--- src/rtl/bdc_sync_measure_pkg.sv ---
// BDC SYNC measurement shared definitions.
// Width constant is shared with bdc_clk_pulse_generator.
package bdc_sync_measure_pkg;

    localparam int LEN_W = 32;

    localparam int DEF_HOST_LOW_CYCLES = 20000;
    localparam int DEF_SETTLE_CYCLES   = 8;
    localparam int DEF_TIMEOUT_CYCLES  = 1000000;
    localparam int DEF_MIN_LENGTH      = 128;

    typedef logic [LEN_W-1:0] len_t;

    typedef enum logic [2:0] {
        ST_IDLE,
        ST_DRIVE_LOW,
        ST_SETTLE,
        ST_WAIT_HIGH,
        ST_WAIT_FALL,
        ST_MEASURE
    } sync_state_t;

    function automatic len_t sat_inc(input len_t v);
        return (v == '1) ? v : v + len_t'(1);
    endfunction

endpackage

--- src/rtl/bdc_sync_ff.sv ---
// Two-flop synchronizer for the BKGD pin.
// Resets to the idle (released, pulled-up) level.
module bdc_sync_ff (
    input  logic clk,
    input  logic rst,
    input  logic d,
    output logic q
);

    logic meta;

    always_ff @(posedge clk or negedge rst) begin
        if (!rst) begin
            meta <= 1'b1;
            q    <= 1'b1;
        end else begin
            meta <= d;
            q    <= meta;
        end
    end

endmodule

--- src/rtl/bdc_sync_measure.sv ---
// BDC SYNC request generator and target low-pulse measurement.
// Result feeds the BDC bit-clock pulse generator.
module bdc_sync_measure
    import bdc_sync_measure_pkg::*;
#(
    parameter int HOST_LOW_CYCLES = DEF_HOST_LOW_CYCLES,
    parameter int SETTLE_CYCLES   = DEF_SETTLE_CYCLES,
    parameter int TIMEOUT_CYCLES  = DEF_TIMEOUT_CYCLES,
    parameter int MIN_LENGTH      = DEF_MIN_LENGTH
) (
    input  logic             clk,
    input  logic             rst,
    input  logic             start,
    input  logic             bkgd_in,
    output logic             bkgd_drive_low,
    output logic             busy,
    output logic [LEN_W-1:0] sync_length,
    output logic             set_sync_length,
    output logic             sync_error
);

    localparam len_t HOST_LAST   = len_t'(HOST_LOW_CYCLES - 1);
    localparam len_t SETTLE_LAST = len_t'(SETTLE_CYCLES - 1);
    localparam len_t TO_LAST     = len_t'(TIMEOUT_CYCLES - 1);
    localparam len_t MIN_LEN     = len_t'(MIN_LENGTH);

    sync_state_t state, state_nxt;
    len_t        cyc_cnt, cyc_nxt;
    len_t        len_cnt, len_nxt;
    len_t        length_nxt;
    logic        set_nxt;
    logic        err_nxt;
    logic        bkgd_s;
    logic        timeout;
    len_t        cyc_inc;

    bdc_sync_ff u_sync (
        .clk (clk),
        .rst (rst),
        .d   (bkgd_in),
        .q   (bkgd_s)
    );

    assign busy           = (state != ST_IDLE);
    assign bkgd_drive_low = (state == ST_DRIVE_LOW);
    assign timeout        = (cyc_cnt == TO_LAST);
    assign cyc_inc        = cyc_cnt + len_t'(1);

    always_ff @(posedge clk or negedge rst) begin
        if (!rst) begin
            state           <= ST_IDLE;
            cyc_cnt         <= '0;
            len_cnt         <= '0;
            sync_length     <= '0;
            set_sync_length <= 1'b0;
            sync_error      <= 1'b0;
        end else begin
            state           <= state_nxt;
            cyc_cnt         <= cyc_nxt;
            len_cnt         <= len_nxt;
            sync_length     <= length_nxt;
            set_sync_length <= set_nxt;
            sync_error      <= err_nxt;
        end
    end

    always_comb begin
        state_nxt  = state;
        cyc_nxt    = cyc_cnt;
        len_nxt    = len_cnt;
        length_nxt = sync_length;
        set_nxt    = 1'b0;
        err_nxt    = 1'b0;
        unique case (state)
            ST_IDLE: begin
                if (start) begin
                    state_nxt = ST_DRIVE_LOW;
                    cyc_nxt   = '0;
                end
            end
            ST_DRIVE_LOW: begin
                cyc_nxt = cyc_inc;
                if (cyc_cnt == HOST_LAST) begin
                    state_nxt = ST_SETTLE;
                    cyc_nxt   = '0;
                end
            end
            ST_SETTLE: begin
                cyc_nxt = cyc_inc;
                if (cyc_cnt == SETTLE_LAST) begin
                    state_nxt = ST_WAIT_HIGH;
                    cyc_nxt   = '0;
                end
            end
            // Timeout budget spans all three target-wait states.
            ST_WAIT_HIGH: begin
                cyc_nxt = cyc_inc;
                if (timeout) begin
                    state_nxt = ST_IDLE;
                    err_nxt   = 1'b1;
                end else if (bkgd_s) begin
                    state_nxt = ST_WAIT_FALL;
                end
            end
            ST_WAIT_FALL: begin
                cyc_nxt = cyc_inc;
                if (timeout) begin
                    state_nxt = ST_IDLE;
                    err_nxt   = 1'b1;
                end else if (!bkgd_s) begin
                    state_nxt = ST_MEASURE;
                    len_nxt   = len_t'(1);
                end
            end
            ST_MEASURE: begin
                cyc_nxt = cyc_inc;
                if (timeout) begin
                    state_nxt = ST_IDLE;
                    err_nxt   = 1'b1;
                end else if (!bkgd_s) begin
                    len_nxt = sat_inc(len_cnt);
                end else begin
                    state_nxt = ST_IDLE;
                    if (len_cnt < MIN_LEN) begin
                        err_nxt = 1'b1;
                    end else begin
                        set_nxt    = 1'b1;
                        length_nxt = len_cnt;
                    end
                end
            end
            default: begin
                state_nxt = ST_IDLE;
            end
        endcase
        if (state_nxt == ST_IDLE && state != ST_IDLE) begin
            cyc_nxt = '0;
        end
    end

endmodule

--- config.mk ---
export PLATFORM = ihp-sg13g2
export DESIGN_NAME = bdc_sync_measure
export DESIGN_NICKNAME = d
export VERILOG_FILES = /design/src/rtl/bdc_sync_measure_pkg.sv /design/src/rtl/bdc_sync_ff.sv /design/src/rtl/bdc_sync_measure.sv
export SDC_FILE = /design/constraint.sdc
export NUM_CORES = 1
export LEC_CHECK = 0
export BUFFER_PORTS_ARGS = -buffer_cell sg13g2_buf_2
export CAP_MARGIN = 10
export CORE_MARGIN = 20
export CORE_UTILIZATION = 25
export CTS_BUF_LIST = sg13g2_buf_8
export CTS_CLUSTER_DIAMETER = 120
export CTS_CLUSTER_SIZE = 5
export DETAILED_ROUTE_END_ITERATION = 10
export GPL_ROUTABILITY_DRIVEN = 0
export REMOVE_ABC_BUFFERS = 1
export SETUP_SLACK_MARGIN = 0.15
export SLEW_MARGIN = 20
export SYNTH_ARGS = -nofsm -noshare
export SYNTH_HDL_FRONTEND = slang
export SYNTH_HIERARCHICAL = 1
export SYNTH_SLANG_ARGS = --single-unit
--- constraint.sdc ---
create_clock -name clk -period 2.42 [get_ports clk]
set_clock_uncertainty 0.2 [all_clocks]
set_input_delay 0.242 -clock clk [delete_from_list [all_inputs] [get_ports clk]]
set_output_delay 0.242 -clock clk [all_outputs]
set_load 0.05 [all_outputs]
## Yosys cells after proc, flatten, opt, wreduce, memory -nomap -nowiden

Cells that the tools add are included.

| operators by class | value |
|---|---|
| $add $sub $neg | 2 |
| $lt $le $gt $ge | 1 |
| equality and inequality tests | 15 |
| multiplexer cells | 30 |
| bitwise operators | 2 |
| reductions and logical operators | 11 |

Operators with widths:

| cell | number |
|---|---|
| two-way mux 32 bit | 9 |
| one-hot mux 32 bit (4 select lines) | 1 |
| adder 32 x 1 -> 32 bit, second input constant | 2 |
| one-hot mux 32 bit (2 select lines) | 1 |
| equality test 32 x 15 -> 1 bit, second input constant | 1 |
| equality test 32 x 20 -> 1 bit, second input constant | 1 |
| equality test 32 x 3 -> 1 bit, second input constant | 1 |
| equality test 32 bit, second input constant | 1 |
| < comparator 32 x 8 -> 1 bit, second input constant | 1 |
| two-way mux 3 bit | 9 |
| one-hot mux 3 bit (6 select lines) | 1 |
| inequality test 2 bit, second input constant | 5 |
| two-way mux 1 bit | 8 |
| equality test 3 x 2 -> 1 bit, second input constant | 2 |
| equality test 3 bit, second input constant | 2 |
| logical NOT 3 bit | 2 |
| AND reduction 6 bit | 1 |
| nonzero test 5 bit | 1 |
| AND reduction 4 bit | 1 |
| equality test 3 x 1 -> 1 bit, second input constant | 1 |
| inequality test 3 bit, second input constant | 1 |
| nonzero test 3 bit | 1 |
| OR reduction 3 bit | 1 |
| inverter 1 bit | 2 |
| other kinds (5) | 5 |

| storage, ports and cells | value |
|---|---|
| register bits after elaboration | 103 |
| input port bits | 4 |
| output and inout port bits | 36 |

## Logic depth before layout (Yosys ltp)

Gate-level depths: netlist of run 1.

| depth | value |
|---|---|
| word-level depth | 7 |
| mapped depth | 11 |

## Hierarchy

Netlist of run 1, hierarchy kept.

By module, submodules not included:

| module | times used | cells each | area each (um^2) | seq. area each (um^2) |
|---|---|---|---|---|
| bdc_sync_measure | 1 | 582 | 9937.4 | 4947.9 |
| bdc_sync_ff | 1 | 4 | 112.5 | 98.0 |

## Worst setup path after synthesis of run 1

No wires, ideal clock.

| timing | value |
|---|---|
| path kind | register -> register |
| start point | register cyc_cnt[16] |
| end point | register len_cnt[1] |
| arrival | 1400 ps |
| required time | 2094 ps |
| slack | 694 ps |
| stages on the path, launching flop included | 11 |
| period minus slack after synthesis | 1726 ps |
| cells stage by stage | dfrbpq_1 buf_8 and4_2 nand4_1 or4_2 buf_1 nand3_1 buf_2 buf_2 or3_1 nand3_1 |

| between the ends | value |
|---|---|
| longest elaborated chain between the ends | 3 |
| elaborated cells between the ends (all ways) | 4 |
| classes of those cells | 3 x eq/ne; 1 x reduce/logical |

RTL lines:

| element | line | source |
|---|---|---|
| start, declared | bdc_sync_measure.sv:28 | `len_t cyc_cnt, cyc_nxt;` |
| start signal, assigned | bdc_sync_measure.sv:59 | `cyc_cnt <= cyc_nxt;` |
| equality test 32 x 20 -> 1 bit * | bdc_sync_measure.sv:46 | `assign timeout = (cyc_cnt == TO_LAST);` |
| inequality test 2 bit (no line) | n/a |  |
| AND reduction 6 bit (no line) * | n/a |  |
| end signal, assigned | bdc_sync_measure.sv:60 | `len_cnt <= len_nxt;` |
| end, declared | bdc_sync_measure.sv:29 | `len_t len_cnt, len_nxt;` |

Every way passes the cells marked *; elsewhere a longest branch is shown, timed or not.
A chain may end at the register's enable or synchronous reset.

## Final worst setup path of run 1

| timing | value |
|---|---|
| start point | register cyc_cnt[16] |
| end point | register cyc_cnt[14] |

| between the ends | value |
|---|---|
| longest elaborated chain between the ends | 7 |
| elaborated cells between the ends (all ways) | 18 |
| classes of those cells | 4 x eq/ne; 10 x mux; 4 x reduce/logical |

RTL lines:

| element | line | source |
|---|---|---|
| equality test 32 x 20 -> 1 bit, or another cell as far along | bdc_sync_measure.sv:46 |  |
| two-way mux 3 bit, on equally long branches | n/a |  |
| one-hot mux 3 bit (6 select lines) | bdc_sync_measure.sv:74 | `unique case (state)` |
| logical NOT 3 bit | bdc_sync_measure.sv:136 | `if (state_nxt == ST_IDLE && state != ST_IDLE) begin` |
| logical AND 1 bit | bdc_sync_measure.sv:136 |  |
| inequality test 3 bit (no line) or nonzero test 5 bit (tied branches) | n/a |  |
| AND reduction 2 bit (no line) | n/a |  |

Parallel ways exist; a longest one is shown, timed or not.

==> reports/metrics.cfg, run 1 <==
[setup_path]
ff2ff_path_depth=8
path_cells=and4_2 > nand4_1 > nor4_1 > o21ai_1 > a221oi_1 > buf_1 > buf_1 > nor4_1
critPathLaunchType=flip-flop
cpMaxStageDelayCell=dfrbpq_1
rr_endpoint=cyc_cnt[14]$_DFFE_PN0P_
critPathTopFamily=simple AND/OR/NAND/NOR gates
critPathKind=flip-flop to flip-flop
rrSetupSlack_ns=0.35
cpPeakStageDelay_ns=0.24
r2r_start=cyc_cnt[16]$_DFFE_PN0P_
crit_path_end_kind=flip-flop
cp.arrival_ns=1.98
path_max_fanout=8
worstPathBufferInverterCount=2
crit_required_ns=2.33

[power]
clkPwrFrac_pct=29.3
power.leakage_uw=1.83
powerDensity_mw_per_mm2=304
p_total_uw=3250
ir_drop_mv=6.81
seq_power_share_pct=69.7
internal_power_uw=2800
swShare_pct=13.9
pwr-share-comb_pct=1.0
p_sw_uw=451

[yosys]
synth-xor-area-share_pct=4.04
avgSynthCellArea_um2=17.2
yosys_warnings=4
synth_top_area_share_pct=50.2
synth_seq_cells=103
synth_compound_area_share_pct=4.01
syn_area_mm2=0.0100
synth_cells=586
yosysSeqAreaShare_pct=50.2
synth_area_leaders=dfrbpq_1 50%, mux2_1 5.6%, nand3_1 5.4%, nand2_1 4.4%, buf_1 3.2%
muxShareOfSynthArea_pct=5.80
yosys.area_share.simple_pct=29.1
synth_comb_area_leader=simple AND/OR/NAND/NOR gates
synth.distinct_cells=35
ys.flop_type=dfrbpq_1
synth_largest_area_cell=dfrbpq_1

[floorplan]
die_area_mm2=0.0578
tap-cell-count=0
die_h_um=241
initial_core_util_pct=25.5
ios=40
rows=52
die_x_um=241
core_area_mm2=0.0393

[clocking]
cts_tree=done
cts_buffer_depth=2
cts_sinks=103
cts_buffers=17
cts-root-buf=buf_8
ctsResizeCount=0
clkTransAtPathRegs_ns=0.03
clock_latency_ns=0.24
htreeDepth=4

[detailed_routing]
wl_metal3_um=8310
firstDrtPassIters=4
drtIter0Drc=186
drc_errors=0
metal4_length_um=296
wl_metal2_um=9240
viasPerCell=6.67
ant_nets=0
routed-via-count=4284
wl_per_cell_um=27.8
drt-total-wl_um=17800

[finish]
layout.nets=639
drive_above_1_share_pct=11.2
stdcell_count=642
n_antenna_cell=0
area_delta_synth_final_pct=6.48
fin_util_pct=27.2

[timing]
finalMaxSlewViolations=0
fin_tns_setup_ns=0
hold_slack_ns=0.0617
min_period_over_period_pct=85.7
finalHoldViolations=0
rsz0062_at_grt=no
fmax_mhz=482
drv_fanout=1
post-route-min-period_ns=2.07
setup_viol=0
max-slew-margin-rel_pct=82.9
worst_pin_slew_ns=0.428

[global_routing]
overflow=0
grtUsageTotal_pct=4.20
grt_max_degree=17
first_global_vias=4337
grt_pass1_wl_um=28200
antenna_found_initial=0

[hold_path]
min_path_cells=3
min_from=start
hold_path_class=input port to flip-flop
min_to=cyc_cnt[3]$_DFFE_PN0P_

[placed_design]
port_buffers=39
dp_cells=612
place_hpwl_um=13400

[run_status]
violations=max-fanout violations
status=finished, violations left

[job]
max-cap-violations=0

## placed cells by master, fill, tap and decap left out, types with 17 or more instances in the layout
| master | count |
|---|---|
| nand3_1 | 60 |
| mux2_1 | 31 |
| buf_1 | 48 |
| nand2_1 | 61 |
| buf_2 | 45 |
| buf_8 | 17 |
| nor4_1 | 23 |
| nor2_1 | 18 |
| o21ai_1 | 25 |
| dfrbpq_1 | 103 |
| xor2_1 | 21 |
| nor3_1 | 34 |
| nand4_1 | 27 |
| inv_1 | 25 |
## layer usage
layer | track usage [%] | part of all wire, %
Metal3 | 7.09 | 47
Metal4 | 0 | 1.7
Metal5 | 0 | 0
Metal2 | 10.0 | 52
## power by group through the flow
stage / Sequential [µW] / Combinational (µW) / Clock [µW]
2_1_floorplan: 2290 / 1.72 / 0
6_report: 2260 / 33.3 / 950
3_5_place_dp: 2290 / 32.3 / 0
5_1_grt: 2260 / 37.5 / 1030
3_3_place_gp: 2290 / 31.8 / 0
4_1_cts: 2260 / 34.3 / 976
## repair_timing
| item | 4_1_cts | 5_1_grt |
|---|---|---|
| setup buffers | 0 | 2 |
| hold endpoints to repair | 2 | 0 |
| hold buffers | 2 | 0 |
| endpoints found under the setup margin | 0 | 4 |
## state kept, by name, indices dropped and copies added (netlist names)
register	flops
sync_length	32
len_cnt	32
sync_error	1
cyc_cnt	32
u_sync/q	1
u_sync/meta	1
state	3
set_sync_length	1
## kinds of logic (layout without fill, tap and decap cells)
group,after synthesis,in the layout
and+or+nand+nor,299,299
DFF,103,103
buffers and inverters,83,139
AOI/OAI and AO/OA,41,41
muxes,32,32
xor gates and xnor gates,28,28
## stage by stage
step	worst slack, ns	instance area [µm²]
final	0.345	10700
after global routing	0.217	10700
after CTS	0.283	10700
after detailed placement	0.329	10200
after global placement	0.317	10200
after floorplan	-0.235	9460
## cell type report
type / instances / area [µm²]
sequential: 103 / 5050
clock inverter: 9 / 49.0
clock buffer: 17 / 401
timing repair buffer: 95 / 789
fill: 2650 / 28600
multi-input combinational: 400 / 4310
inverter: 18 / 102
## Yosys cell counts (2+ instances only)
cell type / count
dfrbpq_1: 103
nand2_1: 61
nand3_1: 60
buf_1: 44
nor3_1: 34
mux2_1: 31
nand4_1: 27
o21ai_1: 25
nor4_1: 23
xor2_1: 21
nor2_1: 18
and2_1: 16
inv_1: 16
or4_1: 16
buf_2: 15
and4_1: 12
a21oi_1: 8
nand2b_1: 8
nand3b_1: 7
xnor2_1: 7
buf_8: 5
and3_1: 4
a21o_1: 3
a221oi_1: 3
nor4_2: 3
or2_1: 3
a22oi_1: 2
inv_2: 2
nor2b_1: 2
nor3_2: 2
## worst min-delay path: stages
cell and delay [ns]:
buf_2 0.07, nand3b_1 0.07, nand3_1 0.07
## worst max path at each step
stage | end | startpoint | slack (ns) | cells after the start
floorplan | cyc_cnt[10]$_DFFE_PN0P_ | state[0]$_DFF_PN0_ | -0.24 | 5
global route | len_cnt[6]$_DFFE_PN0P_ | len_cnt[4]$_DFFE_PN0P_ | 0.22 | 8
detailed placement | len_cnt[5]$_DFFE_PN0P_ | cyc_cnt[22]$_DFFE_PN0P_ | 0.33 | 8
global placement | len_cnt[14]$_DFFE_PN0P_ | cyc_cnt[22]$_DFFE_PN0P_ | 0.32 | 8
finish | cyc_cnt[14]$_DFFE_PN0P_ | cyc_cnt[16]$_DFFE_PN0P_ | 0.35 | 8
CTS | len_cnt[5]$_DFFE_PN0P_ | cyc_cnt[12]$_DFFE_PN0P_ | 0.28 | 8
No activity file was read; power rests on OpenSTA's default activity.
==> run 2, diff against run 1 <==
==> constraint.sdc (replaced) <==
create_clock -name clk -period 2.42 [get_ports clk]
set_clock_uncertainty 0.2 [all_clocks]
set_input_delay 0.484 -clock clk [delete_from_list [all_inputs] [get_ports clk]]
set_output_delay 0.484 -clock clk [all_outputs]
set_load 0.05 [all_outputs]
==> reports/metrics.cfg, run 2 (synthesis results as in run 1) <==
[run_status]
status=finished, violations left
violations=max-fanout violations

[clocking]
cts_tree=done
htreeDepth=4
clkTransAtPathRegs_ns=0.03
ctsResizeCount=0
cts_buffers=17
cts_buffer_depth=2
cts-root-buf=buf_8
cts_sinks=103
clock_latency_ns=0.24

[finish]
layout.nets=641
drive_above_1_share_pct=10.7
area_delta_synth_final_pct=6.54
reg_top3=cyc_cnt x32, len_cnt x32, sync_length x32
n_antenna_cell=0
fin_util_pct=27.2
layout_commonest_cell=dfrbpq_1
post-route-cell-area_mm2=0.0107
layout_common_cells=103 x dfrbpq_1, 61 x nand2_1, 60 x nand3_1

[setup_path]
path_max_fanout=8
critPathTopFamily=simple AND/OR/NAND/NOR gates
cp.arrival_ns=1.99
startpoint=cyc_cnt[16]$_DFFE_PN0P_
cp_common_cell=buf_1
crit_path_end_kind=flip-flop
cpMaxStageDelayCell=or4_2
cpPeakStageDelay_ns=0.33
critPathLaunchType=flip-flop
crit_required_ns=2.34
path_cells=and4_2 > nand4_1 > or4_2 > nand3_1 > buf_1 > buf_1 > buf_1 > nand2_1 > nand3_1
r2r_start=cyc_cnt[16]$_DFFE_PN0P_
critPathKind=flip-flop to flip-flop
worstPathBufferInverterCount=3

[timing]
worst_pin_slew_ns=0.438
drv_fanout=1
post-route-min-period_ns=2.07
rsz0062_at_grt=no
finalHoldViolations=0
setup_viol=0
fmax_mhz=484
finalMaxSlewViolations=0
hold_slack_ns=0.0971
max-slew-margin-rel_pct=82.5
min_period_over_period_pct=85.4

[detailed_routing]
wl_metal2_um=8970
drtIter0Drc=165
drt-total-wl_um=17700
metal4_length_um=359
firstDrtPassIters=4
routed-via-count=4285
drc_errors=0
ant_nets=0
wl_metal3_um=8390
wl_per_cell_um=27.5
viasPerCell=6.65

[floorplan]
die_x_um=241
die_h_um=241
core_area_mm2=0.0393
initial_core_util_pct=25.5
ios=40
rows=52
tap-cell-count=0
die_area_mm2=0.0578

[global_routing]
antenna_found_initial=0
grtUsageTotal_pct=4.17
grt_max_degree=17
overflow=0
first_global_vias=4345
grt_pass1_wl_um=28300

[power]
powerDensity_mw_per_mm2=302
power.leakage_uw=1.83
p_total_uw=3240
ir_drop_mv=4.44

[job]
max-cap-violations=0

[placed_design]
port_buffers=39
postPlaceCellArea_mm2=0.0102
place_hpwl_um=13300

[hold_path]
min_from=sync_length[15]$_DFFE_PN0P_
hold_path_class=flip-flop to flip-flop

## run 2: area by class of cell
class | instances | area [µm²]
Sequential cell | 103 | 5050
Timing Repair Buffer | 97 | 795
Multi-Input combinational cell | 400 | 4310
Inverter | 18 | 102
Clock inverter | 9 | 49.0
Clock buffer | 17 | 401
Fill cell | 2665 | 28600
## run 2: tightest hold or removal path, delay by kind of cell, from the launching register on
kind,cells,cell delay (ns)
DFF,1,0.17
AOI/OAI and AO/OA,1,0.05
and+or+nand+nor,1,0.04
## run 2: metrics by stage
stage                     worst slack, ns  setup TNS, ns  instances
after floorplan                    -0.235          -6.06        521
after global placement              0.421              0        617
after detailed placement            0.379              0        617
after CTS                           0.365              0        644
after global routing                0.186              0        644
final                               0.352              0        644
## run 2: worst paths after layout
path / end / slack [ns] / depth (start not counted)
max: len_cnt[5]$_DFFE_PN0P_ / 0.35 / 9
min: sync_length[15]$_DFFE_PN0P_ / 0.1 / 2
max reg2reg: len_cnt[5]$_DFFE_PN0P_ / 0.35 / 9
min reg2reg: sync_length[15]$_DFFE_PN0P_ / 0.1 / 2
max in group asynchronous: len_cnt[7]$_DFFE_PN0P_ / 1.18 / 3
min in group asynchronous: cyc_cnt[14]$_DFFE_PN0P_ / 0.30 / 1
## run 2: what timing repair did
action | in CTS | in global routing
endpoints found under the hold margin | 1 | 0
hold buffers | 1 | 0
setup buffers | 0 | 0
## run 2: per-layer routing
metal / global-route usage (%) / share of wire (%) / up-vias
Metal5: 0 / 0 / -
Metal4: 0 / 2.0 / 0
Metal3: 7.14 / 47 / 77
Metal2: 9.82 / 51 / 1949
Metal1: - / - / 2259
## run 2: report_power, final
group | internal, µW | switching, µW | total [µW]
sequential | 2260 | 0.244 | 2270
clock | 523 | 413 | 938
combinational | 7.31 | 25.2 | 32.6
total | 2800 | 438 | 3240
==> run 3, diff against run 2 <==
- clock period: 2.42 -> 2.05 ns (I/O delays scaled with it)
==> reports/metrics.cfg, run 3 (synthesis results as in run 1) <==
[clocking]
cts-root-buf=buf_8
htreeDepth=4
clkTransAtPathRegs_ns=0.03
cts_buffer_depth=2
cts_sinks=103
cts_buffers=17
cts_tree=done
clock_latency_ns=0.24

[setup_path]
critPathKind=flip-flop to flip-flop
cp.arrival_ns=1.73
crit_required_ns=1.96
path_cells=and4_2 > nand4_1 > nor4_1 > o21ai_1 > a221oi_1 > buf_2 > buf_1 > nor3_1
path_max_fanout=8
critPathLaunchType=flip-flop
cpMaxStageDelayCell=dfrbpq_1
rrSetupSlack_ns=0.23
cpPeakStageDelay_ns=0.22
crit_path_end_kind=flip-flop

[detailed_routing]
drtIter0Drc=154
viasPerCell=6.56
routed-via-count=4417
drc_errors=0
drt-total-wl_um=18300
ant_nets=0
wl_per_cell_um=27.2
firstDrtPassIters=4

[global_routing]
first_global_vias=4494
antenna_found_initial=0
grt_max_degree=17
overflow=0
grtUsageTotal_pct=4.21
grt_pass1_wl_um=28800

[floorplan]
ios=40
die_area_mm2=0.0578
core_area_mm2=0.0393
die_x_um=241
rows=52
initial_core_util_pct=25.5
die_h_um=241
tap-cell-count=0

[placed_design]
postPlaceCellArea_mm2=0.0104
port_buffers=39
place_hpwl_um=13800

[hold_path]
hold_path_class=flip-flop to flip-flop

[finish]
layout.nets=670
fillCellCount=2646
drive_above_1_share_pct=14.3
area_delta_synth_final_pct=9.91
layout_commonest_cell=dfrbpq_1
n_antenna_cell=0
reg_top3=cyc_cnt x32, len_cnt x32, sync_length x32
layout_common_cells=102 x dfrbpq_1, 64 x buf_1, 61 x nand2_1
post-route-cell-area_mm2=0.0110
fin_util_pct=28.1

[power]
ir_drop_mv=5.68
clkPwrFrac_pct=29.2
seq_power_share_pct=69.8
power.leakage_uw=1.82
swShare_pct=13.9
p_total_uw=3830
internal_power_uw=3300
pwr-share-comb_pct=1.0
powerDensity_mw_per_mm2=347
p_sw_uw=531

[timing]
min_period_over_period_pct=88.8
finalMaxSlewViolations=0
drv_fanout=1
fin_tns_setup_ns=0
finalHoldViolations=0
post-route-min-period_ns=1.82
setup_viol=0
fmax_mhz=549
max-slew-margin-rel_pct=87.7
rsz0062_at_grt=no
worst_pin_slew_ns=0.308

[run_status]
status=finished, violations left
violations=max-fanout violations

[job]
max-cap-violations=0

## run 3: cell types whose count changed in the layout (fill, tap and decap cells not counted), moves of 2 or more
cell / before / now
and4_1: 12 / 10
and4_2: 1 / 3
buf_1: 54 / 64
buf_2: 41 / 56
buf_8: 17 / 21
nor4_1: 23 / 21
nor4_2: 3 / 5
## run 3: worst max-delay path: cells and delay by family (launching register included)
kind,cells,cell delay (ns)
compound gates,2,0.32
simple gates,4,0.66
flops,1,0.22
buf+inv,2,0.30
## run 3: timing repair
item,in CTS,in global routing
setup buffers,4,9
pin swaps,1,5
endpoints found under the hold margin,0,0
endpoints found under the setup margin,40,51
hold buffers,0,0
resized for setup,0,14
## run 3: power by group through the flow
stage                     Clock [µW]  Sequential (µW)  Combinational, µW
after floorplan                    0             2700               2.02
after global placement             0             2700               38.5
after detailed placement           0             2700               39.1
after CTS                       1140             2670               39.2
after global routing            1220             2670               42.5
final                           1120             2670               38.1
## run 3: final timing paths
kind | depth (start not counted) | to | from
min in group asynchronous | 1 | cyc_cnt[28]$_DFFE_PN0P_ | rst
hold reg to reg | 0 | u_sync/q$_DFF_PN1_ | u_sync/meta$_DFF_PN1_
max in group asynchronous | 3 | len_cnt[7]$_DFFE_PN0P_ | rst
setup reg to reg | 8 | cyc_cnt[29]$_DFFE_PN0P_ | cyc_cnt[18]$_DFFE_PN0P_
hold / removal | 0 | u_sync/q$_DFF_PN1_ | u_sync/meta$_DFF_PN1_
setup / recovery | 8 | cyc_cnt[29]$_DFFE_PN0P_ | cyc_cnt[18]$_DFFE_PN0P_
## run 3: final cells by class
| cell class | count | area, µm² | area share [%] |
|---|---|---|---|
| clock buffer | 17 | 401 | 3.63 |
| clock inverter | 9 | 49.0 | 0.443 |
| inverter | 18 | 102 | 0.920 |
| multi-input combinational | 400 | 4350 | 39.4 |
| sequential | 103 | 5050 | 45.7 |
| timing repair buffer | 126 | 1100 | 9.92 |
## run 3: per-layer routing
metal | track usage (%) | vias up | routed length (µm) | share of wire [%]
Metal5 | 0 | - | 4 | 0.022
Metal4 | 0 | 2 | 171 | 0.93
Metal3 | 7.33 | 62 | 8610 | 47
Metal2 | 9.76 | 2026 | 9540 | 52
Metal1 | - | 2327 | - | -
## run 3: per-stage QoR
step                std cells  setup slack (ns)  hold WS, ns
floorplan                 521            -0.605      -0.0164
global placement          634             0.106      -0.0131
detailed placement        634            0.0367     -0.00719
CTS                       664             0.187      0.00567
global route              673             0.124       0.0142
finish                    673             0.230      0.00187
